`config.mk`:
```
export PLATFORM = asap7
export DESIGN_NAME = multi_onepulser
export DESIGN_NICKNAME = d
export VERILOG_FILES = /design/src/rtl/onepulser_pkg.sv /design/src/rtl/onepulser_channel.sv /design/src/rtl/multi_onepulser.sv
export SDC_FILE = /design/constraint.sdc
export NUM_CORES = 1
export LEC_CHECK = 0
export BUFFER_PORTS_ARGS = -buffer_cell BUFx2_ASAP7_75t_R
export CORE_ASPECT_RATIO = 0.9
export CORE_MARGIN = 0.5
export CORE_UTILIZATION = 30
export CORNER = WC
export CTS_CLUSTER_DIAMETER = 8
export CTS_CLUSTER_SIZE = 40
export DETAILED_ROUTE_END_ITERATION = 8
export SYNTH_ARGS = -nofsm -noshare
export SYNTH_HDL_FRONTEND = slang
export SYNTH_SLANG_ARGS = --single-unit
```
`constraint.sdc`:
```
# times in ps, capacitances in fF
create_clock -name clk -period 660 [get_ports clk]
set_input_delay 0 -clock clk [delete_from_list [all_inputs] [get_ports clk]]
set_output_delay 0 -clock clk [all_outputs]
set_load 3 [all_outputs]
```
`src/rtl/onepulser_pkg.sv`:
```
// Shared types and helpers for the multi-channel push-button one-pulser.
//
// Contents:
//   op_state_e : per-channel FSM state (IDLE, FIRE, HOLD; code 2'd3 unused)
//   cnt_width  : width of a counter that must hold max(a, b)
package onepulser_pkg;

  typedef enum logic [1:0] {
    IDLE = 2'd0,
    FIRE = 2'd1,
    HOLD = 2'd2
  } op_state_e;

  // Bits needed to represent values 0..max(a, b) inclusive.
  function automatic int unsigned cnt_width(input int unsigned a, input int unsigned b);
    int unsigned m;
    m = (a > b) ? a : b;
    return $clog2(m + 1);
  endfunction

endpackage

```
`src/rtl/onepulser_channel.sv`:
```
// One button channel: 2-FF synchroniser, debounce filter and IDLE/FIRE/HOLD
// one-pulser FSM, plus an auto-repeat counter when ONEPULSER_AUTOREPEAT_EN
// is defined.
//
// Ports:
//   clk       : system clock
//   rst       : asynchronous active-high reset
//   btn_in    : raw asynchronous button level, active-high
//   pulse_out : one-cycle pulse per debounced press (and per repeat)
//   held      : 1 while the FSM is in FIRE or HOLD
//
// Build option: ONEPULSER_AUTOREPEAT_EN enables periodic pulses in HOLD.
module onepulser_channel
  import onepulser_pkg::*;
#(
  parameter int DEBOUNCE_CYCLES = 4,
  parameter int REPEAT_DELAY    = 16,
  parameter int REPEAT_PERIOD   = 8
) (
  input  logic clk,
  input  logic rst,
  input  logic btn_in,
  output logic pulse_out,
  output logic held
);

  localparam int DB_W = cnt_width(DEBOUNCE_CYCLES, 0);
  localparam logic [DB_W-1:0] DB_LAST = DB_W'(DEBOUNCE_CYCLES);

  logic            sync1_q, sync2_q;
  logic            level_q, level_d;
  logic [DB_W-1:0] db_cnt_q, db_cnt_d;
  op_state_e       state_q, state_d;
  logic            pulse_q, pulse_d;
  logic            held_q, held_d;
  logic            rpt_hit;

  // Debounce: the level only moves after DEBOUNCE_CYCLES consecutive
  // disagreeing samples; any agreeing sample restarts the count.
  always_comb begin
    level_d  = level_q;
    db_cnt_d = '0;
    if (sync2_q != level_q) begin
      if (db_cnt_q + 1'b1 == DB_LAST) begin
        level_d = ~level_q;
      end else begin
        db_cnt_d = db_cnt_q + 1'b1;
      end
    end
  end

  always_comb begin
    state_d = state_q;
    case (state_q)
      IDLE:    if (level_q) state_d = FIRE;
      FIRE:    state_d = HOLD;
      HOLD:    if (!level_q) state_d = IDLE;
      default: state_d = IDLE;
    endcase
  end

`ifdef ONEPULSER_AUTOREPEAT_EN
  localparam int RPT_W = cnt_width(REPEAT_DELAY, REPEAT_PERIOD);
  localparam logic [RPT_W-1:0] RPT_DELAY_C  = RPT_W'(REPEAT_DELAY);
  localparam logic [RPT_W-1:0] RPT_PERIOD_C = RPT_W'(REPEAT_PERIOD);

  logic [RPT_W-1:0] rpt_cnt_q, rpt_cnt_d;
  logic             rpt_first_q, rpt_first_d;

  // rpt_cnt counts HOLD cycles since entry (or since the last repeat);
  // rpt_first selects the initial delay versus the steady period. A hit is
  // suppressed when the debounced level is falling on the same edge, so the
  // HOLD exit cycle never pulses.
  always_comb begin
    rpt_cnt_d   = rpt_cnt_q;
    rpt_first_d = rpt_first_q;
    rpt_hit     = 1'b0;
    if (state_q == FIRE) begin
      rpt_cnt_d   = '0;
      rpt_first_d = 1'b1;
    end else if (state_q == HOLD && level_q) begin
      if (rpt_cnt_q + 1'b1 == (rpt_first_q ? RPT_DELAY_C : RPT_PERIOD_C)) begin
        rpt_cnt_d   = '0;
        rpt_first_d = 1'b0;
        rpt_hit     = level_d;
      end else begin
        rpt_cnt_d = rpt_cnt_q + 1'b1;
      end
    end
  end

  always_ff @(posedge clk or posedge rst) begin
    if (rst) begin
      rpt_cnt_q   <= '0;
      rpt_first_q <= 1'b1;
    end else begin
      rpt_cnt_q   <= rpt_cnt_d;
      rpt_first_q <= rpt_first_d;
    end
  end
`else
  logic unused_rpt_cfg;
  assign unused_rpt_cfg = REPEAT_DELAY[0] ^ REPEAT_PERIOD[0];
  assign rpt_hit        = 1'b0;
`endif

  // Outputs are registered from the next state so they align with state_q.
  always_comb begin
    held_d  = (state_d == FIRE) || (state_d == HOLD);
    pulse_d = (state_d == FIRE) || rpt_hit;
  end

  always_ff @(posedge clk or posedge rst) begin
    if (rst) begin
      sync1_q  <= 1'b0;
      sync2_q  <= 1'b0;
      level_q  <= 1'b0;
      db_cnt_q <= '0;
      state_q  <= IDLE;
      pulse_q  <= 1'b0;
      held_q   <= 1'b0;
    end else begin
      sync1_q  <= btn_in;
      sync2_q  <= sync1_q;
      level_q  <= level_d;
      db_cnt_q <= db_cnt_d;
      state_q  <= state_d;
      pulse_q  <= pulse_d;
      held_q   <= held_d;
    end
  end

  assign pulse_out = pulse_q;
  assign held      = held_q;

endmodule

```
`src/rtl/multi_onepulser.sv`:
```
// N-channel push-button conditioner. Each channel is an independent
// onepulser_channel; this level only adds the any_pulse OR-reduction.
//
// Ports:
//   clk       : system clock
//   rst       : asynchronous active-high reset
//   btn_in    : raw button levels [CHANNELS-1:0]
//   pulse_out : per-channel one-cycle press pulses
//   held      : per-channel FIRE/HOLD status
//   any_pulse : combinational OR of pulse_out
//
// Build option: ONEPULSER_AUTOREPEAT_EN (handled inside onepulser_channel).
module multi_onepulser
  import onepulser_pkg::*;
#(
  parameter int CHANNELS        = 4,
  parameter int DEBOUNCE_CYCLES = 4,
  parameter int REPEAT_DELAY    = 16,
  parameter int REPEAT_PERIOD   = 8
) (
  input  logic                clk,
  input  logic                rst,
  input  logic [CHANNELS-1:0] btn_in,
  output logic [CHANNELS-1:0] pulse_out,
  output logic [CHANNELS-1:0] held,
  output logic                any_pulse
);

  for (genvar i = 0; i < CHANNELS; i++) begin : g_ch
    onepulser_channel #(
      .DEBOUNCE_CYCLES(DEBOUNCE_CYCLES),
      .REPEAT_DELAY   (REPEAT_DELAY),
      .REPEAT_PERIOD  (REPEAT_PERIOD)
    ) u_ch (
      .clk      (clk),
      .rst      (rst),
      .btn_in   (btn_in[i]),
      .pulse_out(pulse_out[i]),
      .held     (held[i])
    );
  end

  assign any_pulse = |pulse_out;

endmodule

```
* After elaboration in Yosys (flattened, before gate mapping)
Index checks and enable logic that the tools add are counted.
** Storage, ports and cells
- Bits in registers :: 40
- Output and inout bits :: 9
- Logic and storage cells :: 93
- Input port bits :: 6
** Operators by class
- Eq/ne operators :: 24
- Add/sub/neg operators :: 4
- Multiplexer cells :: 20
- Reductions and logical operators :: 13
- Bitwise logic cells :: 4
** Operators by type and width (count)
- $mux W3 :: 8
- $pmux W2 S3 :: 4
- $eq A2 B1 Y1 const B :: 8
- $eq A2 B2 Y1 const B :: 8
- $mux W2 :: 8
- $add A3 B1 Y3 const B :: 4
- $eq A3 B3 Y1 const B :: 4
- $logic_not A2 Y1 :: 4
- $reduce_and A2 Y1 :: 4
- $logic_or A1 B1 Y1 :: 4
- $ne A1 B1 Y1 :: 4
- $not A1 Y1 :: 4
- $reduce_or A4 Y1 :: 1

* Longest topological paths before layout
Gate-level depths: netlist (run 1).
- Depth after elaboration :: 4
- Depth in mapped cells :: 3
- Mapped depth without buffers :: 3

* Modules after synthesis
A second synthesis (run 1) with hierarchy kept.
** Second synthesis, totals
- Cell total of the unflattened synthesis :: 129
- Area, all modules :: 21.447 µm²
** Modules (own cells, without submodules)
- onepulser_channel :: area an instance 5.336 µm², cells an instance 32, times used 4
- multi_onepulser :: area an instance 0.102 µm², cells an instance 1, times used 1

* Worst setup path before layout (run 1)
Ideal clock, no wire load.
- Path kind :: register -> register
- From :: register g_ch[1].u_ch.level_q
- To :: register g_ch[1].u_ch.db_cnt_q[2]
- Path slack :: 401.0 ps
- Period minus slack after synthesis :: 259.0 ps
- Arrival :: 226.5 ps
- Stages on the path, launching flop included :: 4
- Path through :: DFFASRHQNx1 XOR2x2 OA211x2 BUFx6f
** On the way
- Word-level cells in the longest chain between the ends :: 2
** Ends and longest elaborated chain
- from (decl) :: RTL line onepulser_channel.sv:31 : logic level_q, level_d;
- from (signal assigned) :: RTL line onepulser_channel.sv:125 : level_q <= level_d;
- $ne A1 B1 Y1 :: RTL line onepulser_channel.sv:43 : if (sync2_q != level_q) begin
- $mux W3 :: RTL line onepulser_channel.sv:43
- net g_ch[1].u_ch.db_cnt_d[2] :: RTL line onepulser_channel.sv:32 : logic [DB_W-1:0] db_cnt_q, db_cnt_d;
- to (signal assigned) :: RTL line onepulser_channel.sv:126 : db_cnt_q <= db_cnt_d;
- to (decl) :: RTL line onepulser_channel.sv:32
The timed path passes the listed nets, and every way through them passes these cells.
A chain may end at the register's enable or synchronous reset.

* Final worst setup path (run 1)
- From :: register g_ch[2].u_ch.pulse_q
- To :: output any_pulse
** On the way
- Word-level cells in the longest chain between the ends :: 1
** Ends and longest elaborated chain
- from (decl) :: RTL line onepulser_channel.sv:34 : logic pulse_q, pulse_d;
- from (signal assigned) :: RTL line onepulser_channel.sv:128 : pulse_q <= pulse_d;
- $reduce_or A4 Y1 :: RTL line multi_onepulser.sv:43 : assign any_pulse = |pulse_out;
- to (decl) :: RTL line multi_onepulser.sv:26 : output logic any_pulse
No other way between the ends.

==> results_dict.tcl, run 1 <==
set metrics [dict create \
    status "finished, final reports clean" \
    cts_tree "built" \
    syn_area_um2 21.8 \
    finalCritPeriodShare_pct 44.3 \
    arrival_ps 292 \
    netlist_top_cells_area "DFFASRHQNx1, AND2x2, XOR2x2, INVx1, AND3x1" \
    wl_m3_um 132 \
    cp_top_family "flip-flops" \
    finalInstanceArea_um2 26.9 \
    wl_m4_um 15 \
    critPathCaptureType "output pin" \
    fmax_ghz 3.42 \
    p_int_mw 0.119 \
    cap_viol_max_count 0 \
    setup_viol 0 \
    p_sw_mw 0.0592 \
    drtAntennaViolNets 0 \
    power.density_nw_per_um2 6640 \
    synth_seq_area_share_pct 62.6 \
    wl_m2_um 111 \
    worstMarginPinSlew_ps 239 \
    fin_nets 200 \
    synth_common_cells "DFFASRHQNx1, INVx1, AND2x2" \
    period_minus_slack_ps 292 \
    gp_congestion 0.498 \
    hold_viol_final 0 \
    cp.required_ps 660 \
    cts_inserted_buffers 5 \
    yosysUniqueCellTypes 15 \
    port_buffers 14 \
    grt_pass1_vias 1083 \
    routedWlPerCell_um 1.05 \
    io_pins 15 \
    dieArea_um2 90.8 \
    nFillCells 348 \
    path_buf_inv 2 \
    cts_setup_buffers 0 \
    synth_top_area_cell "DFFASRHQNx1" \
    drtIter0Drc 28 \
    path_class "reg2out" \
    dpl_cell_area_um2 24.9 \
    die_w_um 9.99 \
    synthCells 132 \
    via_per_inst 4.71 \
    initial_core_util_pct 31.3 \
    rsz0062_at_grt "false" \
    p_seq_share_pct 46.0 \
    dr_total_vias 1192 \
    grt_start_max_net_pins 37 \
    route.detailed.drc 0 \
    clkPwrFrac_pct 16.5 \
    slew_violations 0 \
    maxSlewHeadroom_pct 25.4 \
    synth_most_common_cell "DFFASRHQNx1" \
    core_um2 69.8 \
    wl_um 266 \
    ys_warn_count 1 \
    synth_top_area_share_pct 62.6 \
    slowest_stage "DFFASRHQNx1" \
    h-tree-depth 2 \
    cpPeakStageDelay_ps 112 \
    hpwl_um 181 \
    cts.reportedPaths.clkPinSlew_ps 54 \
    clk_latency_ps 78 \
    die_h_um 9.09 \
    hold_path_class "in2reg" \
    clockBufferDepth 2 \
    ys_seq_elements 36 \
    switching_share_pct 33.1 \
    n_antenna_cell 0 \
    grt_use_total_pct 4.16 \
    power.leakage_nw 213 \
    crit_path_start_kind "flip-flop" \
    drive_above_1_share_pct 37.4 \
    share_comb_of_total_power_pct 37.5 \
    avgSynthCellArea_um2 0.165 \
    cp_cell_sequence "AND4x1 -> INVx1 -> BUFx2" \
    synthArstFlopShare_pct 100 \
    cts_sinks 36 \
    grt_pass1_wl_um 457 \
    fin_worst_skew_ps 7.90 \
    synth_flop_cell "DFFASRHQNx1" \
    vdd_ir_drop_max_uv 1380 \
    critPathMaxFanout 4 \
    rows 29 \
    area_growth_pct 23.5 \
    dr.pass1.iters 2 \
    clockRootBuffer "BUFx2" \
    globalRouteOverflowTotal 0 \
    tns_ps 0 \
]
## what timing repair did
action                    in CTS  in global routing
hold endpoints to repair      40                  0
gates resized for setup        0                  0
hold buffers                  18                  0
## metal layers
layer  track usage, %  vias to the layer above  part of all wire [%]
M4               1.86                       13                   5.6
M2               9.21                      679                    42
M5               1.66                        0                   2.3
M6                  0                        0                     0
M7                  0                        -                     0
M1                  -                      470                     -
M3               7.75                       30                    50
## registers in the layout (all words and copies together) (netlist names)
signal / cells
g_ch.u_ch.state_q: 7
g_ch.u_ch.sync2_q: 4
g_ch.u_ch.level_q: 4
g_ch.u_ch.sync1_q: 4
g_ch.u_ch.held: 4
g_ch.u_ch.db_cnt_q: 12
g_ch.u_ch.pulse_out: 1
## stage by stage
step	instances	setup WS (ps)	power, mW	hold slack (ps)	utilization (%)
finish	253	368	0.179	17.0	38.6
global route	253	353	0.186	10.2	38.6
CTS	253	362	0.181	12.8	38.6
detailed placement	227	418	0.150	6.87	35.7
global placement	227	422	0.150	6.69	35.7
floorplan	167	401	0.143	-18.9	-
## placed cells by master (no fill, tap or decap), drive strengths merged
cell       synthesis  layout
BUF               12      38
AND3               8       8
OA211              4       4
AO21               4       4
INV               26      28
DFFASRHQN         36      36
NOR2               4       4
TIEHI              1      36
AOI21              4       4
OR2                4       4
AND4               1       1
AND2              16      16
NAND2              4       4
XOR2               8       8
## power by group through the flow
| stage | Combinational [mW] | Clock, mW | Sequential, mW |
|---|---|---|---|
| after floorplan | 0.0612 | 0 | 0.0818 |
| after global routing | 0.0707 | 0.0317 | 0.0837 |
| after global placement | 0.0660 | 0 | 0.0836 |
| after CTS | 0.0678 | 0.0304 | 0.0825 |
| after detailed placement | 0.0662 | 0 | 0.0840 |
| final | 0.0671 | 0.0295 | 0.0822 |
## cell families (layout without fill, tap and decap cells)
logic type | after synthesis | count (layout) | synth area share [%]
buffers and inverters | 38 | 66 | 10.6
and+or+nand+nor | 37 | 37 | 14.9
DFF | 36 | 36 | 62.6
AOI/OAI and AO/OA | 12 | 12 | 5.88
xor gates and xnor gates | 8 | 8 | 5.88
other | 1 | 36 | 0.201
## area by class of cell
cell class	count	area (um2)	share of cell area [%]
Tie cell	36	1.57	5.84
Clock inverter	2	0.160	0.595
Multi-Input combinational cell	57	5.82	21.6
Timing Repair Buffer	32	2.33	8.66
Tap cell	58	1.69	6.28
Clock buffer	6	0.569	2.11
Inverter	26	1.15	4.27
Sequential cell	36	13.6	50.6
## path summary, 6_finish.rpt
kind / slack, ps / cells past startpoint / endpoint / startpoint
min in group asynchronous: 27 / 4 / g_ch[2].u_ch.sync1_q / rst
setup / recovery: 368 / 3 / any_pulse / g_ch[2].u_ch.pulse_out
setup reg to reg: 413 / 2 / g_ch[0].u_ch.db_cnt_q[2] / g_ch[0].u_ch.level_q
hold / removal: 17 / 5 / g_ch[0].u_ch.sync1_q / btn_in[0]
hold reg to reg: 58 / 1 / g_ch[3].u_ch.sync2_q / g_ch[3].u_ch.sync1_q
max in group asynchronous: 576 / 4 / g_ch[1].u_ch.state_q[0] / rst
## worst register-to-register path: cells and delay by family, from the launching register on
kind / cells / stage delay (ps)
xor+xnor: 1 / 64
flops: 1 / 119
compound gates: 1 / 39
Note: power is estimated with default switching activity, not from simulation.
==> run 2, diff against run 1 <==
==> constraint.sdc (replaced) <==
# times in ps, capacitances in fF
create_clock -name clk -period 280 [get_ports clk]
set_input_delay 0 -clock clk [delete_from_list [all_inputs] [get_ports clk]]
set_output_delay 0 -clock clk [all_outputs]
set_load 3 [all_outputs]
==> run 2 against run 1 <==
Net effect:
- die area stayed put
- sequential power is 130% higher
- hold slack better by 3.1 ps
- non-clock buffer count is 8 higher
- via count is 2.8% higher
==> results_dict.tcl, run 2 (same netlist as run 1, synthesis figures left out) <==
set metrics [dict create \
    status "finished, final reports clean" \
    path_class "reg2out" \
    grt_pass1_vias 1124 \
    grt_pass1_wl_um 458 \
    globalRouteOverflowTotal 0 \
    finalCritPeriodShare_pct 96.5 \
    fin_nets 208 \
    route.detailed.drc 0 \
    largest_register "g_ch.u_ch.db_cnt_q" \
    cap_viol_max_count 0 \
    cts.reportedPaths.clkPinSlew_ps 51 \
    n_antenna_cell 0 \
    gp_congestion 0.497 \
    port_buffers 14 \
    clockRootBuffer "BUFx2" \
    cp_cell_sequence "AND4x1 -> INVx1 -> BUFx3" \
    seqCellArea_um2 13.6 \
    clockBufferDepth 2 \
    cpPeakStageDelay_ps 99 \
    grt_use_total_pct 4.22 \
    dr_total_vias 1225 \
    drive_above_1_share_pct 41.9 \
    setup_viol 0 \
    area_growth_pct 27.0 \
    cts_sinks 36 \
    arrival_ps 270 \
    hold_path_class "in2reg" \
    clk_latency_ps 77 \
    multi_input_area_um2 5.82 \
    vdd_ir_drop_max_uv 4010 \
    fin_worst_skew_ps 7.51 \
    nFillCells 355 \
    grt_start_max_net_pins 37 \
    critPathCaptureType "output pin" \
    worstMarginPinSlew_ps 237 \
    hpwl_um 183 \
    cts_inserted_buffers 5 \
    place_ws_ps 37.9 \
    slowest_stage "DFFASRHQNx1" \
    largest_register_ffs 12 \
    drtIter0Drc 14 \
    final_common_cell "BUFx2" \
    core_um2 69.8 \
    setup_ws_ps 9.70 \
    fmax_ghz 3.70 \
    dpl_cell_area_um2 24.9 \
    h-tree-depth 2 \
    dieArea_um2 90.8 \
    finalInstanceArea_um2 27.7 \
    die_h_um 9.09 \
    cp.required_ps 280 \
    die_w_um 9.99 \
    wl_um 266 \
    power.density_nw_per_um2 15900 \
    period_minus_slack_ps 270 \
    io_pins 15 \
    cts_tree "built" \
    initial_core_util_pct 31.3 \
    via_per_inst 4.69 \
    maxSlewHeadroom_pct 25.9 \
    critPathMaxFanout 2 \
    fin_hold_ws_ps 20.1 \
    final_cell_mix "BUFx2, DFFASRHQNx1, TIEHIx1, INVx1, AND2x2" \
    rows 29 \
    rsz0062_at_grt "true" \
    hold_viol_final 0 \
    crit_path_start_kind "flip-flop" \
    slew_violations 0 \
    dr.pass1.iters 4 \
    routedWlPerCell_um 1.02 \
    drtAntennaViolNets 0 \
    reg.largest.list "g_ch.u_ch.db_cnt_q x12, g_ch.u_ch.state_q x7" \
    power.leakage_nw 228 \
]
==> run 2: layout make-up <==
| type | instances | area share, % |
|---|---|---|
| well taps | 58 | 6.11 |
| flip-flops and latches | 36 | 49.3 |
| clock inverters | 1 | 0.263 |
| multi-input cells | 57 | 21.0 |
| tie cells | 36 | 5.68 |
| clock buffers | 7 | 2.32 |
| repair buffers | 40 | 11.0 |
| inverters | 26 | 4.37 |
==> run 2: repair_timing <==
action	in CTS	in global routing
setup buffers	7	1
hold buffers	18	0
setup endpoints to repair	1	5
hold endpoints to repair	40	0
pin swaps	0	1
cloned	0	0
gates resized for setup	0	9
==> run 2: stage by stage <==
step	TNS (ps)	instances	util [%]	power [mW]
floorplan	0	167	-	0.337
global placement	0	227	35.7	0.352
detailed placement	0	227	35.7	0.354
CTS	0	260	39.4	0.437
global route	-4.87	261	39.7	0.457
finish	0	261	39.7	0.440
==> run 2: worst max-delay path: cells and delay by family, from the launching register on <==
family | cells | cell delay, ps
and+or+nand+nor | 1 | 50
DFF | 1 | 99
buffers and inverters | 2 | 44
==> run 2: per-layer routing <==
layer	wire length [um]	global-route usage, %	vias to the layer above
M1	-	-	486
M2	117	9.08	687
M5	7	2.15	0
M7	0	0	-
M4	15	1.90	13
M3	125	7.71	39
M6	0	0	0
==> run 2: path summary, 6_finish.rpt <==
check                                        start                       to  slack [ps]  cells after the start
max                        g_ch[1].u_ch.state_q[0]                any_pulse          10                      3
min                                      btn_in[0]     g_ch[0].u_ch.sync1_q          20                      5
max reg2reg                g_ch[0].u_ch.state_q[0]  g_ch[0].u_ch.state_q[1]          13                      5
min reg2reg                   g_ch[3].u_ch.sync1_q     g_ch[3].u_ch.sync2_q          59                      1
max in group asynchronous                      rst  g_ch[3].u_ch.state_q[0]         196                      4
min in group asynchronous                      rst     g_ch[2].u_ch.sync1_q          26                      4
==> run 2: power breakdown <==
group	switching (mW)	total (mW)	internal, mW
sequential	0.0306	0.191	0.160
clock	0.0379	0.0678	0.0299
combinational	0.0738	0.181	0.107
total	0.142	0.440	0.297
==> run 3, diff against run 2 <==
--- a/config.mk
+++ b/config.mk
@@ -5,7 +5,6 @@
 export SDC_FILE = /design/constraint.sdc
 export NUM_CORES = 1
 export LEC_CHECK = 0
-export BUFFER_PORTS_ARGS = -buffer_cell BUFx2_ASAP7_75t_R
 export CORE_ASPECT_RATIO = 0.9
 export CORE_MARGIN = 0.5
 export CORE_UTILIZATION = 30
@@ -13,6 +12,8 @@
 export CTS_CLUSTER_DIAMETER = 8
 export CTS_CLUSTER_SIZE = 40
 export DETAILED_ROUTE_END_ITERATION = 8
+export DONT_BUFFER_PORTS = 1
+export PLACE_DENSITY = 0.52
 export SYNTH_ARGS = -nofsm -noshare
 export SYNTH_HDL_FRONTEND = slang
 export SYNTH_SLANG_ARGS = --single-unit
==> run 3 against run 2 <==
Net effect:
- the flow now finishes with violations (hold timing)
- wire length up 7.5%
- hold slack got worse by 21 ps
- sequential power is essentially flat
- sequential share of layout area rose by 1.7 points
- count of clock-buffer cells in the layout increased by 1
- core utilization fell by 1.3 points
- register-to-register slack gained 16 ps
- sequential cell count did not move
- final cell count decreased by 5.0%
- die area unchanged
- combinational power fell by 15%
- largest power group unchanged
==> results_dict.tcl, run 3 (same netlist as run 1, synthesis figures left out) <==
set metrics [dict create \
    route.detailed.drc 0 \
    die_h_um 9.09 \
    via_per_inst 4.73 \
    initial_core_util_pct 31.3 \
    grt_pass1_wl_um 510 \
    hold_viol_final 9 \
    n_antenna_cell 0 \
    globalRouteOverflowTotal 0 \
    reg.largest.list "g_ch.u_ch.db_cnt_q x12, g_ch.u_ch.state_q x7" \
    slew_violations 0 \
    hold_path_class "in2async" \
    cp.required_ps 280 \
    core_um2 69.8 \
    final_cell_mix "DFFASRHQNx1, TIEHIx1, BUFx2, INVx1, AND2x2" \
    critPathCaptureType "output pin" \
    io_pins 15 \
    cp_cell_sequence "AND4x1 -> INVx1" \
    setup_viol 0 \
    port_buffers 0 \
    arrival_ps 264 \
    cts.reportedPaths.clkPinSlew_ps 52 \
    fin_nets 195 \
    seqCellArea_um2 13.6 \
    largest_register_ffs 12 \
    drtIter0Drc 23 \
    h-tree-depth 2 \
    nFillCells 336 \
    grt_pass1_vias 1203 \
    clk_latency_ps 77 \
    cts_sinks 36 \
    fin_util_pct 38.4 \
    dr_total_vias 1172 \
    crit_path_start_kind "flip-flop" \
    slowest_stage "DFFASRHQNx1" \
    violations "hold timing" \
    cpPeakStageDelay_ps 108 \
    hpwl_um 202 \
    vdd_ir_drop_max_uv 3220 \
    status "finished, violations left" \
    dieArea_um2 90.8 \
    tns_ps 0 \
    maxSlewHeadroom_pct 26.9 \
    fin_worst_skew_ps 8.17 \
    wl_um 286 \
    place_ws_ps 34.8 \
    critPathMaxFanout 4 \
    routedWlPerCell_um 1.15 \
    die_w_um 9.99 \
    rows 29 \
    multi_input_area_um2 5.82 \
    period_minus_slack_ps 263 \
    finalCritPeriodShare_pct 94.1 \
    setup_ws_ps 16.5 \
    drtAntennaViolNets 0 \
    grt_start_max_net_pins 37 \
    reg2reg_depth 2 \
    worstMarginPinSlew_ps 234 \
    grt_use_total_pct 4.51 \
    fmax_ghz 3.80 \
    clockBufferDepth 2 \
    cap_viol_max_count 0 \
    path_class "reg2out" \
    postCtsResizedCells 0 \
    gp_congestion 0.486 \
    clockRootBuffer "BUFx2" \
    cts_tree "built" \
    largest_register "g_ch.u_ch.db_cnt_q" \
    rsz0062_at_grt "false" \
    power.density_nw_per_um2 16100 \
    dr.pass1.iters 3 \
    power.leakage_nw 214 \
    area_growth_pct 22.9 \
    fin_hold_ws_ps -1.17 \
    cts_inserted_buffers 5 \
    drive_above_1_share_pct 35.8 \
]
==> run 3: cell count changes in the layout (fill, tap and decap cells not counted) <==
| cell | before | now |
|---|---|---|
| BUFx3 | 9 | 0 |
| BUFx2 | 37 | 32 |
| INVx1 | 21 | 25 |
| INVx2 | 5 | 1 |
| BUFx10 | 1 | 2 |
| BUFx8 | 0 | 1 |
| INVx3 | 1 | 0 |
==> run 3: routing by layer <==
| metal | vias up | wire length, um | GRT usage (%) | share of wire [%] |
|---|---|---|---|---|
| M1 | 460 | - | - | - |
| M2 | 650 | 100 | 8.80 | 35 |
| M3 | 50 | 151 | 9.66 | 53 |
| M4 | 10 | 27 | 2.13 | 9.4 |
| M5 | 2 | 7 | 1.32 | 2.4 |
| M6 | 0 | 0 | 0 | 0 |
| M7 | - | 0 | 0 | 0 |
==> run 3: layout make-up <==
class | count | area share [%]
tie | 36 | 5.88
sequential | 36 | 50.9
inverter | 26 | 4.30
tap | 58 | 6.31
clock buffer | 8 | 3.54
timing repair buffer | 27 | 7.34
multi-input combinational | 57 | 21.7
==> run 3: what timing repair did <==
action / 4_1_cts / 5_1_grt
endpoints found under the hold margin: 40 / 0
hold buffers: 22 / 0
setup buffers: 0 / 1
endpoints found under the setup margin: 0 / 2
==> run 3: worst paths after layout <==
kind / from / to / slack [ps]
max in group asynchronous: rst / g_ch[3].u_ch.held / 222
min in group clk: btn_in[1] / g_ch[1].u_ch.sync1_q / 19
setup reg to reg: g_ch[3].u_ch.level_q / g_ch[3].u_ch.db_cnt_q[2] / 29
hold / removal: rst / g_ch[0].u_ch.db_cnt_q[2] / -1
setup / recovery: g_ch[1].u_ch.state_q[0] / any_pulse / 17
hold reg to reg: g_ch[3].u_ch.sync1_q / g_ch[3].u_ch.sync2_q / 66
==> run 3: critical path: cells and delay by family (launching register included) <==
family                 cells  cell delay, ps
flip-flops                 1             108
buffers and inverters      1              26
AND/OR/NAND/NOR            1              52
==> run 3: metrics by stage <==
stage,std cells,cell area [um2],total power [mW],hold slack [ps]
final,248,26.8,0.431,-1.17
after global routing,248,26.8,0.447,1.90
after CTS,247,26.7,0.433,0.420
after detailed placement,217,24.2,0.345,-18.8
after global placement,217,24.2,0.341,-18.8
after floorplan,167,23.3,0.337,-18.9
==> run 3: power by group <==
part | total, mW | leakage [nW] | switching, mW | internal (mW)
combinational | 0.153 | 114 | 0.0665 | 0.0862
clock | 0.0843 | 16.5 | 0.0373 | 0.0470
sequential | 0.194 | 83.2 | 0.0334 | 0.160
